<file path="config.mk">
export PLATFORM = ihp-sg13g2
export DESIGN_NAME = multicycle_main_control
export DESIGN_NICKNAME = d
export VERILOG_FILES = /design/src/rtl/multicycle_main_control.sv
export SDC_FILE = /design/constraint.sdc
export NUM_CORES = 1
export LEC_CHECK = 0
export BUFFER_PORTS_ARGS = -buffer_cell sg13g2_buf_4
export CORE_MARGIN = 22
export CORE_UTILIZATION = 50
export CTS_CLUSTER_DIAMETER = 200
export DETAILED_ROUTE_END_ITERATION = 7
export PLACE_DENSITY = 0.78
export SETUP_SLACK_MARGIN = 0.02
export SKIP_CTS_REPAIR_TIMING = 1
export SYNTH_ARGS = -nofsm -noshare
export SYNTH_HDL_FRONTEND = slang
export SYNTH_SLANG_ARGS = --single-unit
</file>
<file path="constraint.sdc">
create_clock -name clk -period 1.3 [get_ports clk]
set_input_delay 0.13 -clock clk [delete_from_list [all_inputs] [get_ports clk]]
set_output_delay 0.13 -clock clk [all_outputs]
set_load 0.05 [all_outputs]
</file>
<file path="src/rtl/multicycle_main_control.sv">
`default_nettype none
// ============================================================================
// Module   : multicycle_main_control
// Purpose  : Main control FSM for the multi-cycle RV32I core; optional
//            memory wait-state support is enabled with MEM_WAIT_EN.
// Revision : 1.0 - initial release
// ============================================================================
module multicycle_main_control #(
    parameter int CNT_W = 32
) (
    input  logic             clk,
    input  logic             reset,
    input  logic [6:0]       opcode,
    input  logic             zero,
    input  logic             mem_ready,
    output logic             mem_req,
    output logic             MemRead,
    output logic             MemWrite,
    output logic             IorD,
    output logic             IRWrite,
    output logic             PCWrite,
    output logic             PCSource,
    output logic             ALUSrcA,
    output logic [1:0]       ALUSrcB,
    output logic [1:0]       ALUop,
    output logic             RegWrite,
    output logic             MemtoReg,
    output logic             illegal,
    output logic [CNT_W-1:0] instret
);

    localparam logic [6:0]       c_OP_R     = 7'b0110011;
    localparam logic [6:0]       c_OP_LOAD  = 7'b0000011;
    localparam logic [6:0]       c_OP_STORE = 7'b0100011;
    localparam logic [6:0]       c_OP_BEQ   = 7'b1100011;
    localparam logic [CNT_W-1:0] c_ONE      = {{(CNT_W-1){1'b0}}, 1'b1};

    typedef enum logic [3:0] {
        S_FETCH  = 4'd0,
        S_DECODE = 4'd1,
        S_MEMADR = 4'd2,
        S_MEMRD  = 4'd3,
        S_MEMWB  = 4'd4,
        S_MEMWR  = 4'd5,
        S_EXEC   = 4'd6,
        S_ALUWB  = 4'd7,
        S_BRANCH = 4'd8,
        S_HALT   = 4'd9
    } state_t;

    state_t           r_state;
    state_t           w_next;
    logic             w_retire;
    logic             w_ready;
    logic             r_illegal;
    logic [CNT_W-1:0] r_instret;

`ifdef MEM_WAIT_EN
    assign w_ready = mem_ready;
`else
    // Without wait-state support every memory access completes in one cycle.
    logic w_unused_mem_ready;
    assign w_ready            = 1'b1;
    assign w_unused_mem_ready = mem_ready;
`endif

    always_ff @(posedge clk) begin
        if (reset) begin
            r_state   <= S_FETCH;
            r_instret <= '0;
            r_illegal <= 1'b0;
        end else begin
            r_state <= w_next;
            if (w_retire) begin
                r_instret <= r_instret + c_ONE;
            end
            if (w_next == S_HALT) begin
                r_illegal <= 1'b1;
            end
        end
    end

    assign instret = reset ? '0 : r_instret;

    always_comb begin
        w_next   = r_state;
        w_retire = 1'b0;
        mem_req  = 1'b0;
        MemRead  = 1'b0;
        MemWrite = 1'b0;
        IorD     = 1'b0;
        IRWrite  = 1'b0;
        PCWrite  = 1'b0;
        PCSource = 1'b0;
        ALUSrcA  = 1'b0;
        ALUSrcB  = 2'b00;
        ALUop    = 2'b00;
        RegWrite = 1'b0;
        MemtoReg = 1'b0;
        illegal  = 1'b0;

        // Reset silences every strobe, even before the state register settles.
        if (!reset) begin
            illegal = r_illegal;
            unique case (r_state)
                S_FETCH: begin
                    mem_req = 1'b1;
                    MemRead = 1'b1;
                    ALUSrcB = 2'b01;
                    IRWrite = w_ready;
                    PCWrite = w_ready;
                    if (w_ready) begin
                        w_next = S_DECODE;
                    end
                end
                S_DECODE: begin
                    ALUSrcB = 2'b11;
                    case (opcode)
                        c_OP_R:                 w_next = S_EXEC;
                        c_OP_LOAD, c_OP_STORE:  w_next = S_MEMADR;
                        c_OP_BEQ:               w_next = S_BRANCH;
                        default:                w_next = S_HALT;
                    endcase
                end
                S_MEMADR: begin
                    ALUSrcA = 1'b1;
                    ALUSrcB = 2'b10;
                    case (opcode)
                        c_OP_LOAD:  w_next = S_MEMRD;
                        c_OP_STORE: w_next = S_MEMWR;
                        default:    w_next = S_HALT;
                    endcase
                end
                S_MEMRD: begin
                    mem_req = 1'b1;
                    MemRead = 1'b1;
                    IorD    = 1'b1;
                    if (w_ready) begin
                        w_next = S_MEMWB;
                    end
                end
                S_MEMWB: begin
                    RegWrite = 1'b1;
                    MemtoReg = 1'b1;
                    w_retire = 1'b1;
                    w_next   = S_FETCH;
                end
                S_MEMWR: begin
                    mem_req  = 1'b1;
                    MemWrite = 1'b1;
                    IorD     = 1'b1;
                    if (w_ready) begin
                        w_retire = 1'b1;
                        w_next   = S_FETCH;
                    end
                end
                S_EXEC: begin
                    ALUSrcA = 1'b1;
                    ALUop   = 2'b10;
                    w_next  = S_ALUWB;
                end
                S_ALUWB: begin
                    RegWrite = 1'b1;
                    w_retire = 1'b1;
                    w_next   = S_FETCH;
                end
                S_BRANCH: begin
                    ALUSrcA  = 1'b1;
                    ALUop    = 2'b01;
                    PCSource = 1'b1;
                    PCWrite  = zero;
                    w_retire = 1'b1;
                    w_next   = S_FETCH;
                end
                S_HALT: begin
                    w_next = S_HALT;
                end
                default: begin
                    w_next = S_FETCH;
                end
            endcase
        end
    end

endmodule
`default_nettype wire

</file>
<file path="ihp-sg13g2_excerpts/config.mk">
# From ihp-sg13g2/config.mk (excerpt)
# A value set with ?= is a default, which the design's own settings replace.
export DONT_USE_CELLS += \
sg13g2_lgcp_1 \
sg13g2_sighold \
sg13g2_slgcp_1 \
sg13g2_dfrbp_2
export CORE_MARGIN ?= 17.5
export PLACE_DENSITY ?= 0.65
export MIN_ROUTING_LAYER    ?= Metal2
export MAX_ROUTING_LAYER    ?= Metal5
</file>
<file path="ihp-sg13g2_excerpts/tech.lef">
# From ihp-sg13g2/lef/sg13g2_tech.lef (excerpt)
LAYER Metal2
  TYPE ROUTING ;
  DIRECTION VERTICAL ;
  PITCH 0.48 ;
  WIDTH 0.20 ;
END Metal2
LAYER Metal3
  TYPE ROUTING ;
  DIRECTION HORIZONTAL ;
  PITCH 0.42 ;
  WIDTH 0.20 ;
END Metal3
LAYER Metal4
  TYPE ROUTING ;
  DIRECTION VERTICAL ;
  PITCH 0.48 ;
  WIDTH 0.20 ;
END Metal4
LAYER Metal5
  TYPE ROUTING ;
  DIRECTION HORIZONTAL ;
  PITCH 0.42 ;
  WIDTH 0.20 ;
END Metal5
# From ihp-sg13g2/lef/sg13g2_stdcell.lef (excerpt)
SITE CoreSite
  CLASS CORE ;
  SIZE 0.48 BY 3.78 ;
END CoreSite
</file>
<file path="ihp-sg13g2_excerpts/setRC.tcl">
# From ihp-sg13g2/setRC.tcl (excerpt)
# Resistance in kohm and capacitance in pF, per um of wire. Final timing uses extracted values instead.
set_layer_rc -layer Metal2 -resistance 2.53519E-03 -capacitance 1.69121E-04
set_layer_rc -layer Metal3 -resistance 1.54329E-03 -capacitance 1.82832E-04
set_layer_rc -layer Metal4 -resistance 6.31424E-04 -capacitance 1.66454E-04
set_layer_rc -layer Metal5 -resistance 6.84051E-04 -capacitance 8.57431E-05
set_wire_rc -signal -resistance 2.07259E-03 -capacitance 1.73072E-04
set_wire_rc -clock -resistance 2.48603E-03 -capacitance 1.44812E-04
</file>
<file path="ihp-sg13g2_excerpts/cells.lib">
/* An excerpt, not the whole library; the values are those that the flow read. Cells: for some kinds
   of gate, the type with the most instances after synthesis of the first run. Some cells of the
   worst setup path after synthesis of the first run are included. Delay tables are given for some
   arcs of that path. Of an arc's conditions, only those that set its delay on the path are kept.
   The other tables are samples, cut to their first index points. Everything else is left out. */
/* ihp-sg13g2/lib/sg13g2_stdcell_typ_1p20V_25C.lib */
library (sg13g2_stdcell_typ_1p20V_25C) {
  delay_model : table_lookup;
  capacitive_load_unit (1,pf);
  leakage_power_unit : "1pW";
  time_unit : "1ns";
  voltage_unit : "1V";
  nom_temperature : 25;
  nom_voltage : 1.2;
  operating_conditions (sg13g2_stdcell_typ_1p20V_25C) {
    process : 1;
    temperature : 25;
    voltage : 1.2;
  }
  power_lut_template (POWER_7x7ds1) {
    variable_1 : input_transition_time;
    variable_2 : total_output_net_capacitance;
  }
  lu_table_template (TIMING_DELAY_7x7ds1) {
    variable_1 : input_net_transition;
    variable_2 : total_output_net_capacitance;
  }
  power_lut_template (passive_POWER_7x1ds1) {
    variable_1 : input_transition_time;
  }
  cell (sg13g2_a21o_1) {
    area : 12.7008;
    pin (X) {
      direction : "output";
      function : "((A1*A2)+B1)";
      timing () {
        related_pin : "B1";
        timing_sense : positive_unate;
        timing_type : combinational;
        when : "(A1 * !A2)";
        cell_rise (TIMING_DELAY_7x7ds1) {
          index_1 ("0.0186, 0.0966, 0.174, 0.3294, 0.6408, 1.263, 2.5074");
          index_2 ("0.001, 0.0234, 0.039, 0.0648, 0.108, 0.18, 0.3");
          values ( \
            "0.0528939, 0.119182, 0.162454, 0.234033, 0.353477, 0.552233, 0.883901", \
            "0.0869486, 0.154797, 0.198204, 0.269648, 0.389098, 0.588219, 0.919637", \
            "0.1082, 0.178382, 0.221807, 0.293328, 0.412742, 0.611809, 0.94361", \
            "0.137853, 0.21279, 0.256154, 0.327663, 0.447181, 0.64617, 0.977618", \
            "0.178423, 0.263195, 0.306937, 0.377996, 0.497731, 0.696729, 1.02797", \
            "0.22932, 0.331993, 0.376173, 0.446838, 0.56613, 0.765371, 1.09687", \
            "0.294517, 0.42102, 0.470715, 0.5439, 0.663556, 0.86313, 1.19448" \
          );
        }
      }
    }
    pin (A1) {
      direction : "input";
      capacitance : 0.00271758;
      rise_capacitance : 0.00270998;
      fall_capacitance : 0.00272519;
    }
    pin (A2) {
      direction : "input";
      capacitance : 0.00280734;
      rise_capacitance : 0.00285139;
      fall_capacitance : 0.00276328;
    }
    pin (B1) {
      direction : "input";
      capacitance : 0.00263163;
      rise_capacitance : 0.00269596;
      fall_capacitance : 0.00256731;
    }
  }
  cell (sg13g2_buf_1) {
    area : 7.2576;
    cell_leakage_power : 110.317;
    pin (X) {
      direction : "output";
      function : "A";
    }
    pin (A) {
      direction : "input";
      capacitance : 0.00226339;
      rise_capacitance : 0.00229273;
      fall_capacitance : 0.00223405;
    }
  }
  cell (sg13g2_dfrbpq_1) {
    area : 48.9888;
    cell_leakage_power : 510.516;
    pin (Q) {
      direction : "output";
      function : "IQ";
    }
    pin (CLK) {
      direction : "input";
      capacitance : 0.00276968;
      rise_capacitance : 0.00296935;
      fall_capacitance : 0.00253673;
      internal_power () {
        rise_power (passive_POWER_7x1ds1) {
          index_1 ("0.0186, 0.0966, 0.174");
          values ( \
            "0.0110468, 0.0106605, 0.0106869" \
          );
        }
      }
    }
    pin (D) {
      direction : "input";
      capacitance : 0.00141962;
      rise_capacitance : 0.00140953;
      fall_capacitance : 0.00142972;
    }
    pin (RESET_B) {
      direction : "input";
      capacitance : 0.00508666;
      rise_capacitance : 0.00509659;
      fall_capacitance : 0.00507838;
    }
    ff (IQ,IQN) {
      clear : "RESET_B'";
      clocked_on : "CLK";
      next_state : "D";
    }
  }
  cell (sg13g2_nand3_1) {
    area : 9.072;
    cell_leakage_power : 87.1848;
    pin (Y) {
      direction : "output";
      function : "!(A*B*C)";
    }
    pin (A) {
      direction : "input";
      capacitance : 0.00287977;
      rise_capacitance : 0.00291574;
      fall_capacitance : 0.0028438;
    }
    pin (B) {
      direction : "input";
      capacitance : 0.00300949;
      rise_capacitance : 0.00311491;
      fall_capacitance : 0.00290407;
    }
    pin (C) {
      direction : "input";
      capacitance : 0.00297917;
      rise_capacitance : 0.00310025;
      fall_capacitance : 0.00285809;
    }
  }
  cell (sg13g2_nor2_1) {
    area : 7.2576;
    cell_leakage_power : 82.9235;
    pin (Y) {
      direction : "output";
      function : "!(A+B)";
      internal_power () {
        related_pin : "B";
        rise_power (POWER_7x7ds1) {
          index_1 ("0.0186, 0.0966");
          index_2 ("0.001, 0.0234, 0.039");
          values ( \
            "0.00214703, 0.00254861, 0.00255102", \
            "0.00206685, 0.00230515, 0.00233929" \
          );
        }
      }
    }
    pin (A) {
      direction : "input";
      capacitance : 0.00304068;
      rise_capacitance : 0.00301218;
      fall_capacitance : 0.00306918;
    }
    pin (B) {
      direction : "input";
      capacitance : 0.00291906;
      rise_capacitance : 0.00299277;
      fall_capacitance : 0.00284534;
    }
  }
  cell (sg13g2_nor4_1) {
    area : 10.8864;
    pin (Y) {
      direction : "output";
      function : "!(A+B+C+D)";
      timing () {
        related_pin : "D";
        timing_sense : negative_unate;
        timing_type : combinational;
        cell_rise (TIMING_DELAY_7x7ds1) {
          index_1 ("0.0186, 0.0966, 0.174, 0.3294, 0.6408, 1.263, 2.5074");
          index_2 ("0.001, 0.0234, 0.039, 0.0648, 0.108, 0.18, 0.3");
          values ( \
            "0.0712824, 0.340684, 0.524092, 0.827121, 1.33399, 2.17858, 3.58569", \
            "0.0957404, 0.36616, 0.550425, 0.854404, 1.36177, 2.2068, 3.61504", \
            "0.114737, 0.393262, 0.577371, 0.881373, 1.38924, 2.23396, 3.64324", \
            "0.142229, 0.450934, 0.636209, 0.939482, 1.44672, 2.29249, 3.70033", \
            "0.181979, 0.553765, 0.752806, 1.06226, 1.56895, 2.41377, 3.82111", \
            "0.239627, 0.705366, 0.941185, 1.28362, 1.81035, 2.65385, 4.05714", \
            "0.326447, 0.919395, 1.21411, 1.62979, 2.23262, 3.13332, 4.55137" \
          );
        }
      }
    }
    pin (A) {
      direction : "input";
      capacitance : 0.00298675;
      rise_capacitance : 0.0029524;
      fall_capacitance : 0.00302109;
    }
    pin (B) {
      direction : "input";
      capacitance : 0.003003;
      rise_capacitance : 0.00299387;
      fall_capacitance : 0.00301212;
    }
    pin (C) {
      direction : "input";
      capacitance : 0.00297233;
      rise_capacitance : 0.00298617;
      fall_capacitance : 0.00295848;
    }
    pin (D) {
      direction : "input";
      capacitance : 0.00283259;
      rise_capacitance : 0.00292446;
      fall_capacitance : 0.00274073;
    }
  }
  cell (sg13g2_or2_1) {
    area : 9.072;
    pin (X) {
      direction : "output";
      function : "(A+B)";
      timing () {
        related_pin : "B";
        timing_sense : positive_unate;
        timing_type : combinational;
        cell_fall (TIMING_DELAY_7x7ds1) {
          index_1 ("0.0186, 0.0966, 0.174, 0.3294, 0.6408, 1.263, 2.5074");
          index_2 ("0.001, 0.0234, 0.039, 0.0648, 0.108, 0.18, 0.3");
          values ( \
            "0.0860163, 0.150795, 0.186651, 0.244755, 0.340859, 0.500857, 0.767174", \
            "0.117977, 0.183621, 0.219802, 0.277703, 0.373874, 0.533891, 0.800031", \
            "0.140645, 0.207804, 0.244218, 0.302437, 0.398807, 0.558768, 0.825166", \
            "0.173712, 0.24389, 0.280525, 0.338969, 0.435678, 0.595908, 0.862273", \
            "0.219241, 0.296161, 0.333912, 0.39195, 0.488291, 0.648049, 0.914875", \
            "0.278542, 0.368128, 0.406942, 0.465618, 0.561354, 0.720658, 0.987016", \
            "0.355177, 0.464747, 0.507278, 0.568846, 0.667107, 0.827075, 1.09223" \
          );
        }
      }
    }
    pin (A) {
      direction : "input";
      capacitance : 0.00246875;
      rise_capacitance : 0.0024593;
      fall_capacitance : 0.00247819;
    }
    pin (B) {
      direction : "input";
      capacitance : 0.00229712;
      rise_capacitance : 0.00234896;
      fall_capacitance : 0.00224527;
    }
  }
  cell (sg13g2_xnor2_1) {
    area : 14.5152;
    cell_leakage_power : 194.767;
    pin (Y) {
      direction : "output";
      function : "!(A^B)";
    }
    pin (A) {
      direction : "input";
      capacitance : 0.00562179;
      rise_capacitance : 0.00565498;
      fall_capacitance : 0.0055886;
    }
    pin (B) {
      direction : "input";
      capacitance : 0.00508831;
      rise_capacitance : 0.00510961;
      fall_capacitance : 0.00506701;
    }
  }
}
</file>
# The excerpt's cells in the synthesized netlist of the first run
[synth_cells_by_type]
columns = ["cell_type", "n", "area_um2"]
rows = [
  ["dfrbpq_1", 37, 1812.6],
  ["nor2_1", 37, 268.5],
  ["xnor2_1", 17, 246.8],
  ["nand3_1", 15, 136.1],
  ["buf_1", 15, 108.9],
  ["nor4_1", 12, 130.6],
  ["a21o_1", 4, 50.8],
  ["or2_1", 4, 36.3],
  ["other types (24)", 150, 1582.1],
  ["total", 291, 4372.7],
]

# Cell delays on the worst setup path before layout of the first run
# Ideal clock, no wire load.
[synth_launch]
path_kind = "reg2out"
launch_clk_at_ns = 0.0000
[synth_arcs]
columns = ["cell_type", "arc", "edges", "input_slew_ns", "fanout", "output_load_pF", "cell_delay_ns"]
rows = [
  ["dfrbpq_1", "CLK to Q", "rise to fall", 0.0000, 3, 0.0073, 0.1608],
  ["buf_1", "A to X", "fall to fall", 0.0326, 10, 0.0261, 0.1201],
  ["or2_1", "B to X", "fall to fall", 0.0880, 1, 0.0022, 0.1181],
  ["buf_1", "A to X", "fall to fall", 0.0271, 6, 0.0180, 0.0982],
  ["nor4_1", "D to Y", "fall to rise", 0.0641, 2, 0.0527, 0.7006],
  ["a21o_1", "B1 to X", "rise to rise", 0.9123, 1, 0.0500, 0.3674],
]
[synth_capture]
arrival_ns = 1.5651
required_ns = 1.1700
path_slack_ns = -0.3951

==> flow_summary.toml, run 1 <==
[run_status]
status = "finished clean"

[route]
wl_metal4_um = 231
route.detailed.drc = 0
ant_nets = 0
avgViaCountPerCell = 5.32
via_count = 2344
route.layer.metal2.wl_mm = 5.41
initialDrtViolationCount = 196
drtPass1Iterations = 4
wl_metal3_mm = 3.69
wl_per_cell_um = 21.2
finalWirelength_mm = 9.34

[clocking]
h-tree-depth = 3
cts_buffers = 9
clk_latency_ps = 230
tritoncts = "built"
clock-root-buffer = "buf_4"
cts_sinks = 37
clkSlewWorstSetupHoldPaths_ps = 50
clockBufferDepth = 2

[power]
swShare_pct = 18.2
p_sw_mw = 0.433
p_leak_nw = 178
combPwrFrac_pct = 10.4
power_frac_seq_pct = 65.3
finalPower_mw = 2.38
ir_drop_mv = 5.95
p_per_area_nw_per_um2 = 388
power_frac_clock_pct = 24.3
p_int_mw = 1.95

[synthesis]
ys.flop_type = "dfrbpq_1"
ys_types = 32
synthSimpleGateAreaFrac_pct = 37.1
synth-compound-area-share_pct = 5.39
synthCells = 291
muxShareOfSynthArea_pct = 4.15
synthTopCellsByArea = "dfrbpq_1 (41%), nor2b_1 (6.6%), nor2_1 (6.1%), xnor2_1 (5.6%), mux2_1 (4.1%)"
synth.ff_latch_count = 37
synth_warnings = 1
synth-xor-area-share_pct = 6.64
netlist_area_um2 = 4370
yosys.area.top_type = "dfrbpq_1"
yosysSeqAreaShare_pct = 41.5
synth_common_cells = "dfrbpq_1 (37), nor2_1 (37), nor2b_1 (32)"
synth_comb_area_leader = "simple AND/OR/NAND/NOR gates"
syn_avg_cell_area_um2 = 15.0
synth_top_area_share_pct = 41.5

[sta]
maxSlewHeadroom_pct = 88.2
hold_viol_final = 0
max_freq_mhz = 799
clock_skew_ps = 6.40
tightest_slew_ps = 295
setup_viol = 0
fin_crit_ps = 1250
drv_fanout = 0
rsz0062_at_grt = "true"
setup_tns_ps = 0
slew_violations = 0
final.period_utilization_pct = 96.3

[setup_path]
crit_arrival_ps = 1120
timing_worst_setup_path_type = "reg2out"
cp_cell_sequence = "buf_8 -> nand2b_2 -> nor3_1 -> or2_1 -> buf_4"
slowest_stage = "dfrbpq_2"
endpoint_kind = "primary output"
worstPathMaxFanout = 5
critPathMaxStageDelay_ps = 210
startpoint_type = "flip-flop"
cp_data_required_time_ps = 1170

[global_route]
antenna_found_initial = 0
grt_max_degree = 9
grt_pass1_wl_mm = 14.2
grt_overflow = 0
grt_pass1_vias = 2364
grt_usage_pct = 6.51

[floorplanning]
start_util_pct = 51.8
tap_cells = 0
row_count = 24
die_h_um = 138
num_io_pins = 58
fp.coreArea_um2 = 8450
die_area_um2 = 18900
die_x_um = 138

[layout]
drive_above_1_share_pct = 25.4
areaGrowthSynthToFinish_pct = 40.7
nFillCells = 420
nets = 447
antenna_cells = 0

[placement]
io_buffer_count = 56
gp_congestion = 0.514
hpwl_mm = 7.08

[job]
cap_violations = 0

[min_path]
min_path_type = "in2reg"
[sequential cells by signal, summed over array words and instances, names as in the netlist]
name       cells
r_instret     32
r_illegal      1
r_state        4
[per-layer routing]
layer	part of all wire [%]	GRT usage [%]
Metal2	58	17.7
Metal3	40	9.42
Metal4	2.5	0
Metal5	0	0
[power groups by stage]
stage | Sequential [mW] | Combinational (mW) | Clock (mW)
2_1_floorplan | 1.58 | 0.148 | 0
3_3_place_gp | 1.58 | 0.212 | 0
3_5_place_dp | 1.58 | 0.216 | 0
4_1_cts | 1.56 | 0.216 | 0.596
5_1_grt | 1.56 | 0.267 | 0.643
6_report | 1.56 | 0.248 | 0.578
[layout make-up]
cell class / instances / area (um2) / area share, %
Sequential cell: 37 / 1830 / 29.7
Clock buffer: 13 / 160 / 2.60
Tie cell: 37 / 269 / 4.37
Timing Repair Buffer: 117 / 1350 / 21.9
Clock inverter: 3 / 16.3 / 0.265
Inverter: 10 / 54.4 / 0.885
Multi-Input combinational cell: 224 / 2480 / 40.3
[logic make-up after synthesis]
logic type             after synthesis
flip-flops                          37
AND/OR/NAND/NOR                    171
buffers and inverters               29
multiplexers                        10
other                                1
XOR/XNOR                            20
AO/OA/AOI/OAI                       23
[cells in the final DEF (no fill, tap or decap), drive strengths merged, types with 10 or more instances in the layout]
cell / count
buf: 130
nor2: 37
tiehi: 37
dfrbpq: 37
nor2b: 33
nor3: 19
nor4: 18
xnor2: 17
nand3: 15
nand2: 15
inv: 13
mux2: 10
[worst max-delay path, delay by kind of cell, from the launching register on]
family	cells	cell delay, ps
simple gates	3	470
flops	1	210
buf+inv	2	200
[per-stage QoR]
stage | hold slack (ps) | utilization (%) | worst slack (ps) | instance area, um2 | instances
4_1_cts | 157 | 69.5 | -75.1 | 5870 | 423
3_3_place_gp | 318 | 67.4 | -4.37 | 5700 | 407
5_1_grt | 158 | 72.8 | -48.9 | 6150 | 441
3_5_place_dp | 317 | 67.4 | -41.7 | 5700 | 407
6_report | 171 | 72.8 | 48.6 | 6150 | 441
2_1_floorplan | 289 | - | -210 | 4740 | 327
[worst paths after layout]
path / startpoint / to / slack, ps / cells past startpoint
hold reg to reg: r_instret[28] / r_instret[28] / 330 / 2
setup reg to reg: r_instret[7] / r_instret[31] / 60 / 6
hold / removal: reset / r_instret[10] / 170 / 3
setup / recovery: r_state[1] / mem_req / 50 / 5
(Power assumes the default switching activity.)
==> inputs of run 2 (changes only) <==
--- a/config.mk
+++ b/config.mk
@@ -6,12 +6,11 @@
 export NUM_CORES = 1
 export LEC_CHECK = 0
 export BUFFER_PORTS_ARGS = -buffer_cell sg13g2_buf_4
-export CORE_MARGIN = 22
 export CORE_UTILIZATION = 50
 export CTS_CLUSTER_DIAMETER = 200
 export DETAILED_ROUTE_END_ITERATION = 7
 export PLACE_DENSITY = 0.78
-export SETUP_SLACK_MARGIN = 0.02
+export SETUP_SLACK_MARGIN = 0.5
 export SKIP_CTS_REPAIR_TIMING = 1
 export SYNTH_ARGS = -nofsm -noshare
 export SYNTH_HDL_FRONTEND = slang
==> run 2 against run 1 <==
  * The run now ends with setup timing unresolved
  * Register-to-register slack worse by 170 ps
  * Setup slack worse by 160 ps
  * Die area is 13% lower
  * Final cell count up 10%
  * Critical endpoint is now r_instret[31]
==> flow_summary.toml, run 2 (same netlist as run 1, synthesis figures left out) <==
[run_status]
status = "finished with violations"
violations = "setup timing"

[route]
via_count = 2874
route.detailed.drc = 0
drtPass1Iterations = 5
avgViaCountPerCell = 5.93
initialDrtViolationCount = 236
wl_metal4_um = 777
wl_metal3_mm = 4.82
ant_nets = 0
wl_per_cell_um = 26.8
route.layer.metal2.wl_mm = 7.39
finalWirelength_mm = 13.0

[min_path]
min_to = "r_state[0]"
min_path_type = "in2reg"
hold-path-cell-count = 3
hold_start = "opcode[3]"

[floorplanning]
tap_cells = 0
fp.coreArea_um2 = 8450
num_io_pins = 58
die_area_um2 = 16500
row_count = 24
die_x_um = 129
start_util_pct = 51.8
die_h_um = 129

[sta]
fin_crit_ps = 1410
clock_skew_ps = 7.06
max_freq_mhz = 710
tightest_slew_ps = 345
setup_viol = 7
worst_slack_ps = -108
whs_ps = 154
rsz0062_at_grt = "true"
drv_fanout = 0
hold_viol_final = 0
maxSlewHeadroom_pct = 86.2
slew_violations = 0
final.period_utilization_pct = 108

[setup_path]
cp_data_required_time_ps = 1390
endpoint_kind = "flip-flop"
crit_arrival_ps = 1500
reg2reg_depth = 6
r2r_start = "r_instret[12]"
r2r-end = "r_instret[31]"
r2r_setup_slack_ps = -110
timing_worst_setup_path_type = "reg2reg"
startpoint_type = "flip-flop"
worstPathMaxFanout = 3

[clocking]
clockBufferDepth = 2
tritoncts = "built"
clkSlewWorstSetupHoldPaths_ps = 50
clk_latency_ps = 230
clock-root-buffer = "buf_4"
h-tree-depth = 3
cts_buffers = 9
cts_sinks = 37

[layout]
stdcell_area_um2 = 7700
top_regs = "r_instret: 32 flops, r_state: 4 flops, r_illegal: 1 flops"
antenna_cells = 0
areaGrowthSynthToFinish_pct = 76.1
largest_reg_flops = 32
layout_commonest_cell = "buf_8"
nets = 491
drive_above_1_share_pct = 49.3
final_cell_count_no_fill = 485
regMostFlops = "r_instret"
most-common-layout-cells = "buf_8 (70), buf_1 (59), tiehi (37), nor2b_2 (29), dfrbpq_2 (29)"
nFillCells = 221

[placement]
gp_congestion = 0.526
placedCellCount = 411
place_area_um2 = 5930
dp_slack_ps = -0.822
hpwl_mm = 7.20
io_buffer_count = 56

[global_route]
grt_max_degree = 9
antenna_found_initial = 0
grt_pass1_wl_mm = 14.6
grt_usage_pct = 7.82
grt_pass1_vias = 2382
grt_overflow = 0

[power]
p_per_area_nw_per_um2 = 323
p_leak_nw = 143
ir_drop_mv = 5.45

[job]
cap_violations = 0
run 2: cell types whose count changed in the layout (fill, tap and decap cells not counted), moves of 10 or more:
cell / delta
dfrbpq_2: +22
buf_8: +67
nor3_1: -12
nor2b_2: +28
nor2_2: +10
buf_4: -42
dfrbpq_1: -22
nor2_1: -10
nor2b_1: -28
inv_1: -10
buf_2: +11
nor3_2: +12
run 2: how the worst max path moves through the flow:
stage | slack, ps | endpoint | from | cells after the start
after global placement | 40 | r_instret[20] | r_state[2] | 7
after floorplan | -210 | r_instret[22] | r_instret[0] | 6
after CTS | -80 | mem_req | r_state[2] | 5
after detailed placement | -0.8 | r_instret[20] | r_state[2] | 7
final | -110 | r_instret[31] | r_instret[12] | 6
after global routing | -150 | r_instret[31] | r_state[2] | 6
run 2: cell type report:
type / instances / area, um2 / share of cell area [%]
Clock buffer: 13 / 160 / 2.07
Clock inverter: 3 / 16.3 / 0.212
Inverter: 10 / 112 / 1.46
Multi-Input combinational cell: 224 / 2760 / 35.9
Sequential cell: 37 / 1870 / 24.2
Tie cell: 37 / 269 / 3.49
Timing Repair Buffer: 161 / 2520 / 32.7
run 2: stage by stage:
step | power, mW | util (%) | TNS, ps
after floorplan | 1.77 | - | -1830
after detailed placement | 1.81 | 70.1 | -0.822
after global routing | 2.56 | 91.2 | -1250
after global placement | 1.80 | 70.1 | 0
after CTS | 2.39 | 72.2 | -238
final | 2.48 | 91.2 | -208
run 2: power breakdown:
group	switching, mW	internal, mW
Combinational	0.179	0.151
Clock	0.294	0.295
Sequential	0.00820	1.56
run 2: routing by layer:
layer | share of wire (%) | track usage (%) | up-vias
Metal1 | - | - | 1374
Metal2 | 57 | 20.8 | 1375
Metal3 | 37 | 11.5 | 123
Metal4 | 6.0 | 0.144 | 2
Metal5 | 0.24 | 0 | -
run 2: critical path, stage by stage (launching register included):
cell and delay (ps):
dfrbpq_2 200, nand3_1 190, buf_1 130, or4_1 220
nor4_2 230, nand3_1 160, a21oi_1 140
